[src/rtl/road_fighter_pkg.sv]
// rtl/road_fighter_pkg.sv - shared types for the Road Fighter game-state controller
package road_fighter_pkg;

    typedef enum logic [2:0] {
        S_IDLE  = 3'd0,
        S_ARM   = 3'd1,
        S_RUN   = 3'd2,
        S_GRACE = 3'd3,
        S_OVER  = 3'd4
    } fl_state_t;

    typedef enum logic [1:0] {
        HIT_NONE = 2'd0,
        HIT_ONE  = 2'd1,
        HIT_KILL = 2'd2
    } hit_e;

    // Collapse the per-channel hazard reductions into one event; kill dominates.
    function automatic hit_e resolve_hit(input logic kill_any, input logic soft_any);
        if (kill_any) begin
            return HIT_KILL;
        end else if (soft_any) begin
            return HIT_ONE;
        end
        return HIT_NONE;
    endfunction

endpackage

[src/rtl/sat_fuel_counter.sv]
// rtl/sat_fuel_counter.sv - fuel register with load, floored decrement and saturating refill
//
// Ports:
//   clk, resetN  clock, asynchronous active-low reset (value returns to FUEL_MAX)
//   load         force value to FUEL_MAX
//   dec          subtract 1, floor at 0
//   add          add REFILL after the decrement, ceiling at FUEL_MAX
//   value        registered fuel level
//   next_zero    value about to be registered is 0 (lets the FSM react in the same cycle)
module sat_fuel_counter
    import road_fighter_pkg::*;
#(
    parameter int unsigned FUEL_W   = 7,
    parameter int unsigned FUEL_MAX = 99,
    parameter int unsigned REFILL   = 20
) (
    input  logic              clk,
    input  logic              resetN,
    input  logic              load,
    input  logic              dec,
    input  logic              add,
    output logic [FUEL_W-1:0] value,
    output logic              next_zero
);

    // One extra bit so that the refill sum can exceed FUEL_MAX before clamping.
    localparam int unsigned W = FUEL_W + 1;
    localparam logic [W-1:0] MAX_W    = W'(FUEL_MAX);
    localparam logic [W-1:0] REFILL_W = W'(REFILL);

    logic [W-1:0]      cur;
    logic [W-1:0]      after_dec;
    logic [W-1:0]      after_add;
    logic [W-1:0]      clamped;
    logic [FUEL_W-1:0] value_nxt;

    always_comb begin
        cur       = {1'b0, value};
        after_dec = (dec && (cur != '0)) ? (cur - W'(1)) : cur;
        after_add = add ? (after_dec + REFILL_W) : after_dec;
        clamped   = (after_add > MAX_W) ? MAX_W : after_add;
        value_nxt = load ? FUEL_W'(FUEL_MAX) : clamped[FUEL_W-1:0];
        next_zero = (value_nxt == '0);
    end

    always_ff @(posedge clk or negedge resetN) begin
        if (!resetN) begin
            value <= FUEL_W'(FUEL_MAX);
        end else begin
            value <= value_nxt;
        end
    end

endmodule

[src/rtl/fuel_life_ctrl.sv]
// rtl/fuel_life_ctrl.sv - fuel countdown, hearts, grace window and game-over FSM
//
// Ports:
//   clk, resetN    clock, asynchronous active-low reset
//   startN         start key, active-low level
//   one_sec_pulse  1 Hz single-cycle tick
//   hazard         per-channel collision levels
//   fuel_pickup    single-cycle fuel can pulse
//   fuel, hearts   registered fuel and heart counts
//   running        in S_RUN or S_GRACE
//   grace          in S_GRACE
//   game_over      in S_OVER
//   heart_lost     pulse on each heart decrement event
//   refilled       pulse when a pickup is applied
module fuel_life_ctrl
    import road_fighter_pkg::*;
#(
    parameter int unsigned       FUEL_W     = 7,
    parameter int unsigned       FUEL_MAX   = 99,
    parameter int unsigned       REFILL     = 20,
    parameter int unsigned       HEART_W    = 2,
    parameter int unsigned       HEARTS_MAX = 3,
    parameter int unsigned       GRACE_SECS = 2,
    parameter int unsigned       N_HAZ      = 2,
    parameter logic [N_HAZ-1:0]  KILL_MASK  = 2'b10
) (
    input  logic               clk,
    input  logic               resetN,
    input  logic               startN,
    input  logic               one_sec_pulse,
    input  logic [N_HAZ-1:0]   hazard,
    input  logic               fuel_pickup,
    output logic [FUEL_W-1:0]  fuel,
    output logic [HEART_W-1:0] hearts,
    output logic               running,
    output logic               grace,
    output logic               game_over,
    output logic               heart_lost,
    output logic               refilled
);

    localparam int unsigned GW = $clog2(GRACE_SECS + 1);
    localparam logic [GW-1:0]      GRACE_END = GW'(GRACE_SECS);
    localparam logic [HEART_W-1:0] H_MAX     = HEART_W'(HEARTS_MAX);
    localparam logic [HEART_W-1:0] H_ONE     = HEART_W'(1);

    fl_state_t          state, state_nxt;
    logic [HEART_W-1:0] hearts_nxt;
    logic [GW-1:0]      grace_cnt, grace_cnt_nxt;
    logic [GW-1:0]      grace_inc;
    logic               heart_lost_nxt;
    logic               refilled_nxt;
    logic               fuel_load, fuel_dec, fuel_add;
    logic               fuel_next_zero;
    hit_e               hit;

    sat_fuel_counter #(
        .FUEL_W   (FUEL_W),
        .FUEL_MAX (FUEL_MAX),
        .REFILL   (REFILL)
    ) u_fuel (
        .clk       (clk),
        .resetN    (resetN),
        .load      (fuel_load),
        .dec       (fuel_dec),
        .add       (fuel_add),
        .value     (fuel),
        .next_zero (fuel_next_zero)
    );

    assign hit = resolve_hit(|(hazard & KILL_MASK), |(hazard & ~KILL_MASK));

    // Grace timer saturates so a hazard held past the window simply delays the exit.
    assign grace_inc = (one_sec_pulse && (grace_cnt < GRACE_END)) ? (grace_cnt + GW'(1)) : grace_cnt;

    always_comb begin
        state_nxt      = state;
        hearts_nxt     = hearts;
        grace_cnt_nxt  = grace_cnt;
        heart_lost_nxt = 1'b0;
        refilled_nxt   = 1'b0;
        fuel_load      = 1'b0;
        fuel_dec       = 1'b0;
        fuel_add       = 1'b0;

        unique case (state)
            S_IDLE: begin
                if (!startN) begin
                    state_nxt = S_ARM;
                end
            end

            S_ARM: begin
                fuel_load     = 1'b1;
                hearts_nxt    = H_MAX;
                grace_cnt_nxt = '0;
                if (startN) begin
                    state_nxt = S_RUN;
                end
            end

            S_RUN: begin
                fuel_dec     = one_sec_pulse;
                fuel_add     = fuel_pickup;
                refilled_nxt = fuel_pickup;
                unique case (hit)
                    HIT_KILL: begin
                        hearts_nxt     = '0;
                        heart_lost_nxt = 1'b1;
                        state_nxt      = S_OVER;
                    end
                    HIT_ONE: begin
                        hearts_nxt     = hearts - H_ONE;
                        heart_lost_nxt = 1'b1;
                        grace_cnt_nxt  = '0;
                        state_nxt      = (hearts == H_ONE) ? S_OVER : S_GRACE;
                    end
                    default: ;
                endcase
                if (fuel_next_zero) begin
                    state_nxt = S_OVER;
                end
            end

            S_GRACE: begin
                fuel_dec     = one_sec_pulse;
                fuel_add     = fuel_pickup;
                refilled_nxt = fuel_pickup;
                if (hit == HIT_KILL) begin
                    hearts_nxt     = '0;
                    heart_lost_nxt = 1'b1;
                    state_nxt      = S_OVER;
                end else begin
                    grace_cnt_nxt = grace_inc;
                    if ((grace_inc == GRACE_END) && (hazard == '0)) begin
                        grace_cnt_nxt = '0;
                        state_nxt     = S_RUN;
                    end
                end
                if (fuel_next_zero) begin
                    state_nxt = S_OVER;
                end
            end

            S_OVER: begin
                if (!startN) begin
                    state_nxt = S_ARM;
                end
            end

            default: begin
                state_nxt = S_IDLE;
            end
        endcase
    end

    always_ff @(posedge clk or negedge resetN) begin
        if (!resetN) begin
            state      <= S_IDLE;
            hearts     <= H_MAX;
            grace_cnt  <= '0;
            running    <= 1'b0;
            grace      <= 1'b0;
            game_over  <= 1'b0;
            heart_lost <= 1'b0;
            refilled   <= 1'b0;
        end else begin
            state      <= state_nxt;
            hearts     <= hearts_nxt;
            grace_cnt  <= grace_cnt_nxt;
            running    <= (state_nxt == S_RUN) || (state_nxt == S_GRACE);
            grace      <= (state_nxt == S_GRACE);
            game_over  <= (state_nxt == S_OVER);
            heart_lost <= heart_lost_nxt;
            refilled   <= refilled_nxt;
        end
    end

endmodule

[config.mk]
export PLATFORM = ihp-sg13g2
export DESIGN_NAME = fuel_life_ctrl
export DESIGN_NICKNAME = d
export VERILOG_FILES = /design/src/rtl/road_fighter_pkg.sv /design/src/rtl/sat_fuel_counter.sv /design/src/rtl/fuel_life_ctrl.sv
export SDC_FILE = /design/constraint.sdc
export NUM_CORES = 1
export LEC_CHECK = 0
export ABC_CLOCK_PERIOD_IN_PS = 2540
export BUFFER_PORTS_ARGS = -buffer_cell sg13g2_buf_2
export CAP_MARGIN = 30
export CORE_MARGIN = 22
export CORE_UTILIZATION = 32
export DETAILED_ROUTE_END_ITERATION = 6
export GPL_TIMING_DRIVEN = 1
export PLACE_DENSITY = 0.59
export SKIP_LAST_GASP = 1
export SYNTH_ARGS = -nofsm -noshare
export SYNTH_HDL_FRONTEND = slang
export SYNTH_SLANG_ARGS = --single-unit
[constraint.sdc]
create_clock -name clk -period 2.54 [get_ports clk]
set_input_delay 0.127 -clock clk [delete_from_list [all_inputs] [get_ports clk]]
set_output_delay 0.127 -clock clk [all_outputs]
set_load 0.03 [all_outputs]
Yosys cells after proc, flatten, opt, wreduce, memory -nomap -nowiden:

Index checks and enable logic that the tools add are counted.

* add/sub/neg operators: 4
* order comparisons: 2
* equality and inequality tests: 15
* muxes and demuxes: 32
* reduce and logical (&&, ||, !) cells: 14

Operator list (count)
* 3-bit two-way mux: 7
* 2-bit two-way mux: 8
* 8-bit two-way mux: 2
* 7-bit two-way mux: 2
* 3-bit by 2-bit == test with 1-bit output (second input constant): 4
* 2-bit case mux with 3 select lines: 2
* 3-bit case mux with 4 select lines: 1
* 8-bit by 5-bit adder with 8-bit output (second input constant): 1
* 8-bit by 7-bit > comparator with 1-bit output (second input constant): 1
* 7-bit by 1-bit subtractor with 8-bit output (second input constant): 1
* 7-bit logical NOT: 1
* 1-bit two-way mux: 7
* 7-bit nonzero test: 1
* 3-bit == test (second input constant): 2
* 3-bit case mux with 2 select lines: 1
* 3-bit AND reduction: 2
* 2-bit OR reduction: 3
* 2-bit by 1-bit == test with 1-bit output (second input constant): 2
* 2-bit == test (second input constant): 2
* 2-bit inequality test (second input constant): 2
* 2-bit case mux with 2 select lines: 1
* 3-bit by 1-bit == test with 1-bit output (second input constant): 1
* 1-bit logical AND: 3
* 3-bit logical NOT: 1
* other kinds (9): 9

* register bits after elaboration: 19
* output and inout bits: 14
* word-level logic and storage cells: 76

Logic depth before layout (Yosys ltp):

Gate-level depths: netlist of the first run.

* depth after elaboration: 15
* depth in mapped cells: 8
* gate-level depth less buffers: 7

Hierarchy:

A second synthesis of the first run with hierarchy kept.

* cells, all modules: 150
* area total of the unflattened synthesis: 2204.3 um^2

Modules (own cells, without submodules)
* sat_fuel_counter: times used 1, cells an instance 83, area an instance 1139.4 um^2, seq. area each 342.9 um^2
* fuel_life_ctrl: times used 1, cells an instance 67, area an instance 1065.0 um^2, seq. area each 489.9 um^2

Worst setup path before layout of the first run:

Ideal clock, no wire load.

* kind: reg-to-reg
* from: register game_over (netlist name)
* to: register u_fuel.value[1]
* arrival time: 1.433 ns
* slack: 0.975 ns
* cell stages (with the launch flop): 8
* cell sequence: dfrbpq_1 > buf_16 > nand3b_1 > nor4_1 > mux2_2 > or3_1 > o21ai_1 > nor3_1

RTL lines
* end signal: assignment: line sat_fuel_counter.sv:48 `value <= FUEL_W'(FUEL_MAX);`
* end signal: assignment: line sat_fuel_counter.sv:50 `value <= value_nxt;`
* end: declaration: line sat_fuel_counter.sv:22 `output logic [FUEL_W-1:0] value,`

Final worst setup path of the first run:

* from: register state[1]
* to: register u_fuel.value[4]

* longest elaborated chain between the ends: 10

RTL lines
* start: declaration: line fuel_life_ctrl.sv:47 `fl_state_t state, state_nxt;`
* start signal: assignment: line fuel_life_ctrl.sv:168 `state <= state_nxt;`
* 3-bit by 2-bit == test with 1-bit output: line fuel_life_ctrl.sv:86 `unique case (state)`
* 2-bit OR reduction (no line)
* 1-bit two-way mux: line fuel_life_ctrl.sv:86
* 1-bit logical AND: line sat_fuel_counter.sv:39 `after_dec = (dec && (cur != '0)) ? (cur - W'(1)) : cur;`
* 8-bit two-way mux: line sat_fuel_counter.sv:39
* 8-bit by 5-bit adder with 8-bit output: line sat_fuel_counter.sv:40 `after_add = add ? (after_dec + REFILL_W) : after_dec;`
* 8-bit two-way mux: line sat_fuel_counter.sv:40
* 8-bit by 7-bit > comparator with 1-bit output: line sat_fuel_counter.sv:41 `clamped = (after_add > MAX_W) ? MAX_W : after_add;`
* 7-bit two-way mux: line sat_fuel_counter.sv:41
* 7-bit two-way mux (*): line sat_fuel_counter.sv:42 `value_nxt = load ? FUEL_W'(FUEL_MAX) : clamped[FUEL_W-1:0];`
* named net u_fuel.value_nxt[4]: line sat_fuel_counter.sv:35 `logic [FUEL_W-1:0] value_nxt;`

The timed path passes the listed nets; every way through them passes the cells marked *.
A chain may end at the register's enable or synchronous reset.

==> summary.txt, run 1 <==
Run status
  – Status: completed

Synthesis
  – Flops & latches, synth: 17
  – Post-synthesis cell count: 153
  – Syn Nets: 160
  – Fraction of the yosys area taken by sequential cells: 0.380
  – Mapped Area: 2190 um2
  – Syn avg cell area: 14.3 um2
  – Synth cell types: 31
  – Total number of yosys warnings: 1

Layout
  – Syn-to-layout area delta: 10.8%
  – Most common cell after layout, fill and taps aside: buf_2
  – Leading cell types in the layout, fill and taps excluded: 20 x buf_2, 17 x dfrbpq_1, 15 x a21oi_1
  – Multi-input gate area: 1230 um2
  – Final instance area: 2430 um2
  – Sequential cell area: 833 um2
  – Layout cell share with drive strength beyond 1: 0.176
  – # fillers: 433
  – Ant diodes: 0
  – NumNets Final: 188
  – Non-Filler Instances: 182

Critical path
  – Worst Path Arrival: 1.72 ns
  – Worst R2R Start: state[1]
  – Critical path fanouts, max: 8
  – Critical path's slowest cell: nand3b_1
  – Worst setup EP type: register
  – Crit path largest cell delay: 0.27 ns
  – CP Class: register to register
  – CP Launch Point: state[1]
  – R2R depth: 6
  – Crit path launch type: register
  – WP data required: 2.59 ns
  – CP Cell Sequence: nand3b_1 > nor4_1 > mux2_2 > or3_1 > o21ai_1 > nor3_1

Timing
  – Fmax: 599 MHz
  – Final hold violation count: 0
  – Slew headroom: 0.864
  – Final setup TNS: 0 ns
  – Hold WS: 0.162 ns
  – Final Cycle Share: 0.657
  – Tmin final: 1.67 ns
  – RSZ-0062 raised after global routing: false
  – Clock Skew: 0.00601 ns
  – Max-slew violation count: 0
  – Setup-failing EPs final: 0
  – Pins over their fanout limit: 0
  – Fin worst setup slack: 0.871 ns
  – Worst Max-Slew Pin Slew: 0.341 ns

Clocking
  – Setup Buffers After CTS: 0
  – CTS tree: done
  – Clock sink count: 17
  – Clock Latency Late Sink: 0.19 ns
  – Clk buf depth: 2
  – Reg clk slew, reported paths: 0.04 ns
  – Root buffer cell: buf_4
  – H-tree levels: 2
  – TritonCTS Buffers: 5
  – Resize count post-CTS: 0
  – Hold Buf Count CTS: 0

Routing
  – Post-route DRC: 0
  – Final ANT Viol Nets: 0
  – DR iter-0 viols: 70
  – Pre-antenna DRT Iters: 4
  – Post-DR vias/cell: 6.63
  – DRT Wirelength: 4430 um
  – WL per Instance: 24.3 um
  – Vias: 1207

Placed design
  – DP Wirelength: 3490 um
  – Dpl cells: 174
  – IO Port Bufs: 20
  – GPL Wtd Cong: 0.497
  – Placement Setup Slack: 0.902 ns
  – Cell Area, Placed: 2340 um2

Power and ir drop
  – Pwr Density: 463 nW/um2
  – Worst IR Drop VDD: 4.17 mV
  – Static Leak: 265 nW

Global route
  – Number of global-route vias before repair: 1181
  – Initial antenna violation count: 0
  – Grt Metal3 use: 0.0651
  – Metal2 usage: 0.0973
  – Largest net degree at the start of global routing: 9
  – GR Util Metal4: 0
  – Gr ovfl total: 0
  – All-Layer GR Usage: 0.0396
  – Most used routing layer: Metal2
  – First-pass GRT wire length: 7080 um

Floorplan
  – Die area: 16100 um2
  – CORE AREA: 6550 um2
  – Row cnt: 21
  – Die X: 127 um
  – Initial Utilization: 0.334
  – Chip height: 127 um
  – TAP cells: 0
  – Top-Level Pins: 21

Job
  – Max Cap Viol: 0

Worst hold path
  – Min-Delay Path Class: input port to async pin
synth_stat cells:
cell      count  share of area
a22oi_1       2         0.0099
nand3b_1      3          0.017
nor2b_1       4          0.017
mux2_2        1         0.0091
nand2_1      10          0.033
nor4_1        4          0.020
buf_1         3         0.0099
or4_2         1         0.0075
or4_1         2          0.013
a21oi_1      15          0.062
buf_2         1         0.0041
o21ai_1      13          0.054
inv_1         9          0.022
a221oi_1      5          0.033
nand2b_1     14          0.058
or3_1         3          0.017
nand3_1       4          0.017
dfrbpq_1     17           0.38
xnor2_1       3          0.020
inv_2         1         0.0033
buf_16        1          0.021
a21o_1        4          0.023
and3_1        1         0.0058
nor4_2        2          0.020
nand4_1       2         0.0099
nor2b_2       1         0.0058
or2_1         4          0.017
nor3_1       11          0.046
and2_1        2         0.0083
nor3_2        1         0.0075
nor2_1        9          0.030
worst paths after layout:
kind / to / slack, ns
max in group asynchronous: heart_lost / 1.88
min reg2reg: hearts[1] / 0.35
min: u_fuel.value[1] / 0.16
max reg2reg: u_fuel.value[4] / 0.87
max: u_fuel.value[4] / 0.87
min in group clk: state[1] / 0.17
per-layer routing:
layer / vias to the layer above / routed length, um
Metal1: 619 / -
Metal4: 0 / 130
Metal2: 558 / 2210
Metal5: - / 0
Metal3: 30 / 2090
power by group:
group          total, mW  internal (mW)  switching, mW
logic              0.452          0.163          0.289
registers          0.527          0.475         0.0522
clock network      0.145         0.0759         0.0689
area by class of cell:
class                           count  share of cell area
Timing Repair Buffer               26              0.0926
Clock inverter                      3             0.00672
Sequential cell                    17               0.343
Inverter                           10              0.0232
Clock buffer                        5              0.0299
Multi-Input combinational cell    121               0.505
sequential cells by signal (all words and copies together) (netlist names):
signal,cells
u_fuel.value,7
grace_cnt,2
state,2
grace,1
game_over,1
hearts,2
heart_lost,1
refilled,1
stage by stage:
stage	utilization	power (mW)
2_1_floorplan	-	0.876
3_3_place_gp	0.357	0.977
3_5_place_dp	0.357	0.983
4_1_cts	0.371	1.13
5_1_grt	0.371	1.19
6_report	0.371	1.12
critical path: cells and delay by family (launching register included):
kind | cells | cell delay, ns
multiplexers | 1 | 0.25
AND/OR/NAND/NOR | 4 | 0.80
AO/OA/AOI/OAI | 1 | 0.22
flip-flops | 1 | 0.25
logic make-up (layout without fill, tap and decap cells):
group                  count (synthesis)  in the layout  share of synthesized area
AND/OR/NAND/NOR                       78             78                      0.349
AO/OA/AOI/OAI                         39             39                      0.182
flip-flops                            17             17                      0.380
buffers and inverters                 15             44                     0.0604
XOR/XNOR                               3              3                     0.0199
multiplexers                           1              1                    0.00911
Power figures use the tool's default switching activity.
==> run 2, diff against run 1 <==
--- a/config.mk
+++ b/config.mk
@@ -5,7 +5,7 @@
 export SDC_FILE = /design/constraint.sdc
 export NUM_CORES = 1
 export LEC_CHECK = 0
-export ABC_CLOCK_PERIOD_IN_PS = 2540
+export ABC_CLOCK_PERIOD_IN_PS = 1700
 export BUFFER_PORTS_ARGS = -buffer_cell sg13g2_buf_2
 export CAP_MARGIN = 30
 export CORE_MARGIN = 22
==> constraint.sdc (replaced) <==
create_clock -name clk -period 1.7 [get_ports clk]
set_input_delay 0.085 -clock clk [delete_from_list [all_inputs] [get_ports clk]]
set_output_delay 0.085 -clock clk [all_outputs]
set_load 0.03 [all_outputs]
==> run 2 against run 1 <==
- utilization grew 0.66 points
- die area is the same
- combinational power grew 52%
- setup slack lost 0.76 ns
- final cell count grew 3.3%
- register-to-register slack lost 0.76 ns
- maximum frequency grew 5.1%
- flip-flop and latch count is the same
- largest power group unchanged
==> summary.txt, run 2 (synthesis gave the netlist of run 1 again) <==
Run status
  – Status: completed

Routing
  – Post-DR vias/cell: 6.69
  – Pre-antenna DRT Iters: 4
  – WL per Instance: 24.2 um
  – DR iter-0 viols: 54
  – Vias: 1257
  – Final ANT Viol Nets: 0
  – Post-route DRC: 0
  – DRT Wirelength: 4550 um

Power and ir drop
  – Net switching power: 0.621 mW
  – Part of the power in the clock network: 0.128
  – Comb pwr share: 0.406
  – Power, Total: 1.69 mW
  – Worst IR Drop VDD: 4.57 mV
  – Sequential share of power: 0.465
  – Net Sw Frac: 0.367
  – Pwr Density: 685 nW/um2
  – Static Leak: 261 nW
  – Internal power: 1.07 mW

Placed design
  – DP Wirelength: 3630 um
  – Dpl cells: 180
  – IO Port Bufs: 20
  – GPL Wtd Cong: 0.497

Floorplan
  – Initial Utilization: 0.334
  – CORE AREA: 6550 um2
  – Die X: 127 um
  – Die area: 16100 um2
  – Top-Level Pins: 21
  – Chip height: 127 um
  – Row cnt: 21
  – TAP cells: 0

Critical path
  – CP Cell Sequence: or2_1 > nor3_1 > nor4_2 > or4_1 > a221oi_1 > nor3_1
  – Critical path fanouts, max: 8
  – WP data required: 1.75 ns
  – CP most frequent cell: nor3_1
  – Worst setup EP type: register
  – CP Class: register to register
  – Crit path launch type: register
  – Crit path largest cell delay: 0.31 ns
  – Critical path's slowest cell: a221oi_1
  – Worst Path Arrival: 1.64 ns

Timing
  – Max-slew violation count: 0
  – Final hold violation count: 0
  – Hold WS: 0.0732 ns
  – Final Cycle Share: 0.934
  – Setup-failing EPs final: 0
  – Tmin final: 1.59 ns
  – Slew headroom: 0.869
  – Fmax: 630 MHz
  – Final setup TNS: 0 ns
  – Worst Max-Slew Pin Slew: 0.328 ns
  – RSZ-0062 raised after global routing: false
  – Pins over their fanout limit: 0
  – Clock Skew: 0.00873 ns

Clocking
  – Setup Buffers After CTS: 0
  – Resize count post-CTS: 0
  – Hold Buf Count CTS: 0
  – CTS tree: done
  – Root buffer cell: buf_4
  – Clk buf depth: 2
  – TritonCTS Buffers: 5
  – Clock sink count: 17
  – Clock Latency Late Sink: 0.19 ns
  – H-tree levels: 2
  – Reg clk slew, reported paths: 0.04 ns

Layout
  – Ant diodes: 0
  – NumNets Final: 194
  – Max reg flops: 7
  – Most common cell after layout, fill and taps aside: buf_2
  – Syn-to-layout area delta: 12.8%
  – Non-Filler Instances: 188
  – Layout cell share with drive strength beyond 1: 0.170
  – Leading cell types in the layout, fill and taps excluded: 20 x buf_2, 17 x dfrbpq_1, 15 x a21oi_1
  – Multi-input gate area: 1230 um2
  – # fillers: 441
  – Sequential cell area: 833 um2
  – Biggest register: u_fuel.value
  – Core Util, Final: 0.377

Global route
  – Largest net degree at the start of global routing: 9
  – Number of global-route vias before repair: 1257
  – Gr ovfl total: 0
  – First-pass GRT wire length: 7290 um
  – Initial antenna violation count: 0
  – All-Layer GR Usage: 0.0407

Worst hold path
  – Min-Delay Path Class: input port to async pin

Job
  – Max Cap Viol: 0
## run 2: cell types whose count changed in the layout (fill, tap and decap cells not counted)
cell | before | now
buf_1 | 6 | 12
## run 2: path summary, 6_finish.rpt
kind	end	from	cells after the start	slack, ns
max	u_fuel.value[4]	u_fuel.value[2]	6	0.11
min reg2reg	hearts[1]	hearts[1]	2	0.35
max reg2reg	u_fuel.value[4]	u_fuel.value[2]	6	0.11
max in group asynchronous	grace	resetN	2	1.32
min in group clk	refilled	fuel_pickup	3	0.12
min	u_fuel.value[2]	resetN	1	0.07
## run 2: final cells by class
class	instances	area share
repair buffers	32	0.109
inverters	10	0.0227
multi-input cells	121	0.496
clock inverters	3	0.00660
flip-flops and latches	17	0.337
clock buffers	5	0.0293
## run 2: power by group through the flow
stage / registers (mW) / logic, mW / clock network [mW]
floorplan: 0.831 / 0.478 / 0
global placement: 0.790 / 0.678 / 0
detailed placement: 0.795 / 0.687 / 0
CTS: 0.788 / 0.690 / 0.221
global route: 0.800 / 0.760 / 0.235
finish: 0.788 / 0.688 / 0.218
## run 2: worst max-delay path: cells and delay by family, from the launching register on
kind               cells  cell delay, ns
AOI/OAI and AO/OA      1            0.31
and+or+nand+nor        5            0.92
DFF                    1            0.23
## run 2: routing by layer
| metal | vias to the layer above | GRT usage | wire length [um] |
|---|---|---|---|
| Metal3 | 25 | 0.0666 | 2150 |
| Metal5 | - | 0 | 0 |
| Metal1 | 630 | - | - |
| Metal4 | 0 | 0 | 127 |
| Metal2 | 602 | 0.100 | 2270 |
## run 2: per-stage QoR
step / setup WS (ns) / cell area (um2)
after floorplan: 0.135 / 2190
after global placement: 0.171 / 2380
after detailed placement: 0.160 / 2380
after CTS: 0.145 / 2470
after global routing: 0.0278 / 2470
final: 0.112 / 2470
==> run 3, diff against run 2 <==
==> constraint.sdc (replaced) <==
create_clock -name clk -period 1.7 [get_ports clk]
set_input_delay 0.34 -clock clk [delete_from_list [all_inputs] [get_ports clk]]
set_output_delay 0.34 -clock clk [all_outputs]
set_load 0.03 [all_outputs]
==> run 3 against run 2 <==
- die area unchanged
- total power rose by 0.41%
- global-route usage fell by 0.13 points
- combinational power increased by 0.6%
- critical path type unchanged
- highest routed layer unchanged
==> summary.txt, run 3 (synthesis gave the netlist of run 1 again) <==
Clocking
  – Clock sink count: 17
  – Root buffer cell: buf_4
  – TritonCTS Buffers: 5
  – Clock Latency Late Sink: 0.18 ns
  – CTS tree: done
  – Hold Buf Count CTS: 0
  – Clk buf depth: 2
  – Reg clk slew, reported paths: 0.04 ns
  – H-tree levels: 2

Critical path
  – Crit path launch type: register
  – Critical path's slowest cell: dfrbpq_1
  – Buf/Inv on CP: 2
  – CP most frequent cell: buf_1
  – CP delay by family, top: simple AND/OR/NAND/NOR gates
  – Crit path largest cell delay: 0.25 ns
  – CP Cell Sequence: nor2b_2 > nand4_1 > buf_1 > nor4_1 > or4_1 > a221oi_1 > buf_1 > nor3_1
  – Worst setup EP type: register
  – CP Class: register to register
  – R2R depth: 8
  – Critical path fanouts, max: 7
  – Worst Path Arrival: 1.60 ns
  – CP Depth: 8
  – WP data required: 1.74 ns

Placed design
  – DP Wirelength: 3700 um
  – GPL Wtd Cong: 0.494
  – IO Port Bufs: 20

Power and ir drop
  – Part of the power in the clock network: 0.121
  – Worst IR Drop VDD: 7.51 mV
  – Pwr Density: 685 nW/um2
  – Power, Total: 1.70 mW
  – Internal power: 1.08 mW
  – Sequential share of power: 0.472
  – Net switching power: 0.618 mW
  – Comb pwr share: 0.407
  – Net Sw Frac: 0.363
  – Static Leak: 258 nW

Routing
  – Post-DR vias/cell: 6.30
  – Post-route DRC: 0
  – WL per Instance: 23.5 um
  – DR iter-0 viols: 72
  – Top Metal Used: Metal4
  – Pre-antenna DRT Iters: 4
  – Routed length on Metal2: 2150 um
  – Vias: 1191
  – Final ANT Viol Nets: 0
  – Metal3 wire length: 2150 um
  – DRT Wirelength: 4440 um
  – Metal4 wire len: 136 um

Timing
  – Fmax: 643 MHz
  – Final hold violation count: 0
  – Tmin final: 1.55 ns
  – Clock Skew: 0.00531 ns
  – Max-slew violation count: 0
  – Pins over their fanout limit: 0
  – Final Cycle Share: 0.914
  – RSZ-0062 raised after global routing: false
  – Slew headroom: 0.859
  – Setup-failing EPs final: 0
  – Worst Max-Slew Pin Slew: 0.352 ns
  – Final setup TNS: 0 ns

Layout
  – Ant diodes: 0
  – # fillers: 447
  – Syn-to-layout area delta: 13.2%
  – Max reg flops: 7
  – Multi-input gate area: 1230 um2
  – NumNets Final: 195
  – Biggest register: u_fuel.value
  – Most common cell after layout, fill and taps aside: buf_2
  – Layout cell share with drive strength beyond 1: 0.175
  – Sequential cell area: 833 um2
  – Leading cell types in the layout, fill and taps excluded: 21 x buf_2, 17 x dfrbpq_1, 15 x a21oi_1

Worst hold path
  – Hold depth: 1
  – Min-Delay Path Class: register to register

Global route
  – Number of global-route vias before repair: 1176
  – First-pass GRT wire length: 7110 um
  – Largest net degree at the start of global routing: 9
  – All-Layer GR Usage: 0.0393
  – Initial antenna violation count: 0
  – Gr ovfl total: 0

Run status
  – Status: completed

Floorplan
  – TAP cells: 0
  – Row cnt: 21
  – Initial Utilization: 0.334
  – Top-Level Pins: 21
  – Die area: 16100 um2
  – Chip height: 127 um
  – Die X: 127 um
  – CORE AREA: 6550 um2

Job
  – Max Cap Viol: 0
## run 3: cell types whose count changed in the layout (fill, tap and decap cells not counted)
cell / change
buf_2: +1
## run 3: cell type report
class | count | share of cell area
clock buffer | 5 | 0.0292
clock inverter | 3 | 0.00658
inverter | 10 | 0.0227
multi-input combinational | 121 | 0.494
sequential | 17 | 0.336
timing repair buffer | 33 | 0.112
## run 3: path summary, 6_finish.rpt
path / end / slack [ns] / start
max: u_fuel.value[3] / 0.15 / state[1]
min in group asynchronous: u_fuel.value[4] / 0.37 / resetN
max reg2reg: u_fuel.value[3] / 0.15 / state[1]
min: grace_cnt[1] / 0.35 / grace_cnt[1]
min reg2reg: grace_cnt[1] / 0.35 / grace_cnt[1]
max in group asynchronous: game_over / 1.07 / resetN
## run 3: metal layers
| layer | vias up | track usage |
|---|---|---|
| Metal3 | 33 | 0.0700 |
| Metal1 | 633 | - |
| Metal4 | 0 | 0 |
| Metal5 | - | 0 |
| Metal2 | 525 | 0.0896 |
## run 3: per-stage QoR
stage	area (um2)	utilization	worst slack (ns)	instances	hold slack [ns]
CTS	2470	0.377	0.150	188	0.349
finish	2480	0.379	0.146	189	0.351
floorplan	2190	-	0.135	153	0.313
global placement	2380	0.364	0.135	180	0.316
detailed placement	2380	0.364	0.0847	180	0.336
global route	2480	0.379	0.0110	189	0.373
## run 3: repair_timing
item | in CTS | in global routing
setup buffers | 0 | 1
endpoints found under the setup margin | 0 | 4
resized for setup | 0 | 0
## run 3: power groups by stage
stage	Combinational (mW)	Clock (mW)	Sequential (mW)
global placement	0.669	0	0.805
global route	0.765	0.226	0.816
detailed placement	0.687	0	0.807
floorplan	0.478	0	0.831
finish	0.692	0.206	0.803
CTS	0.685	0.212	0.804
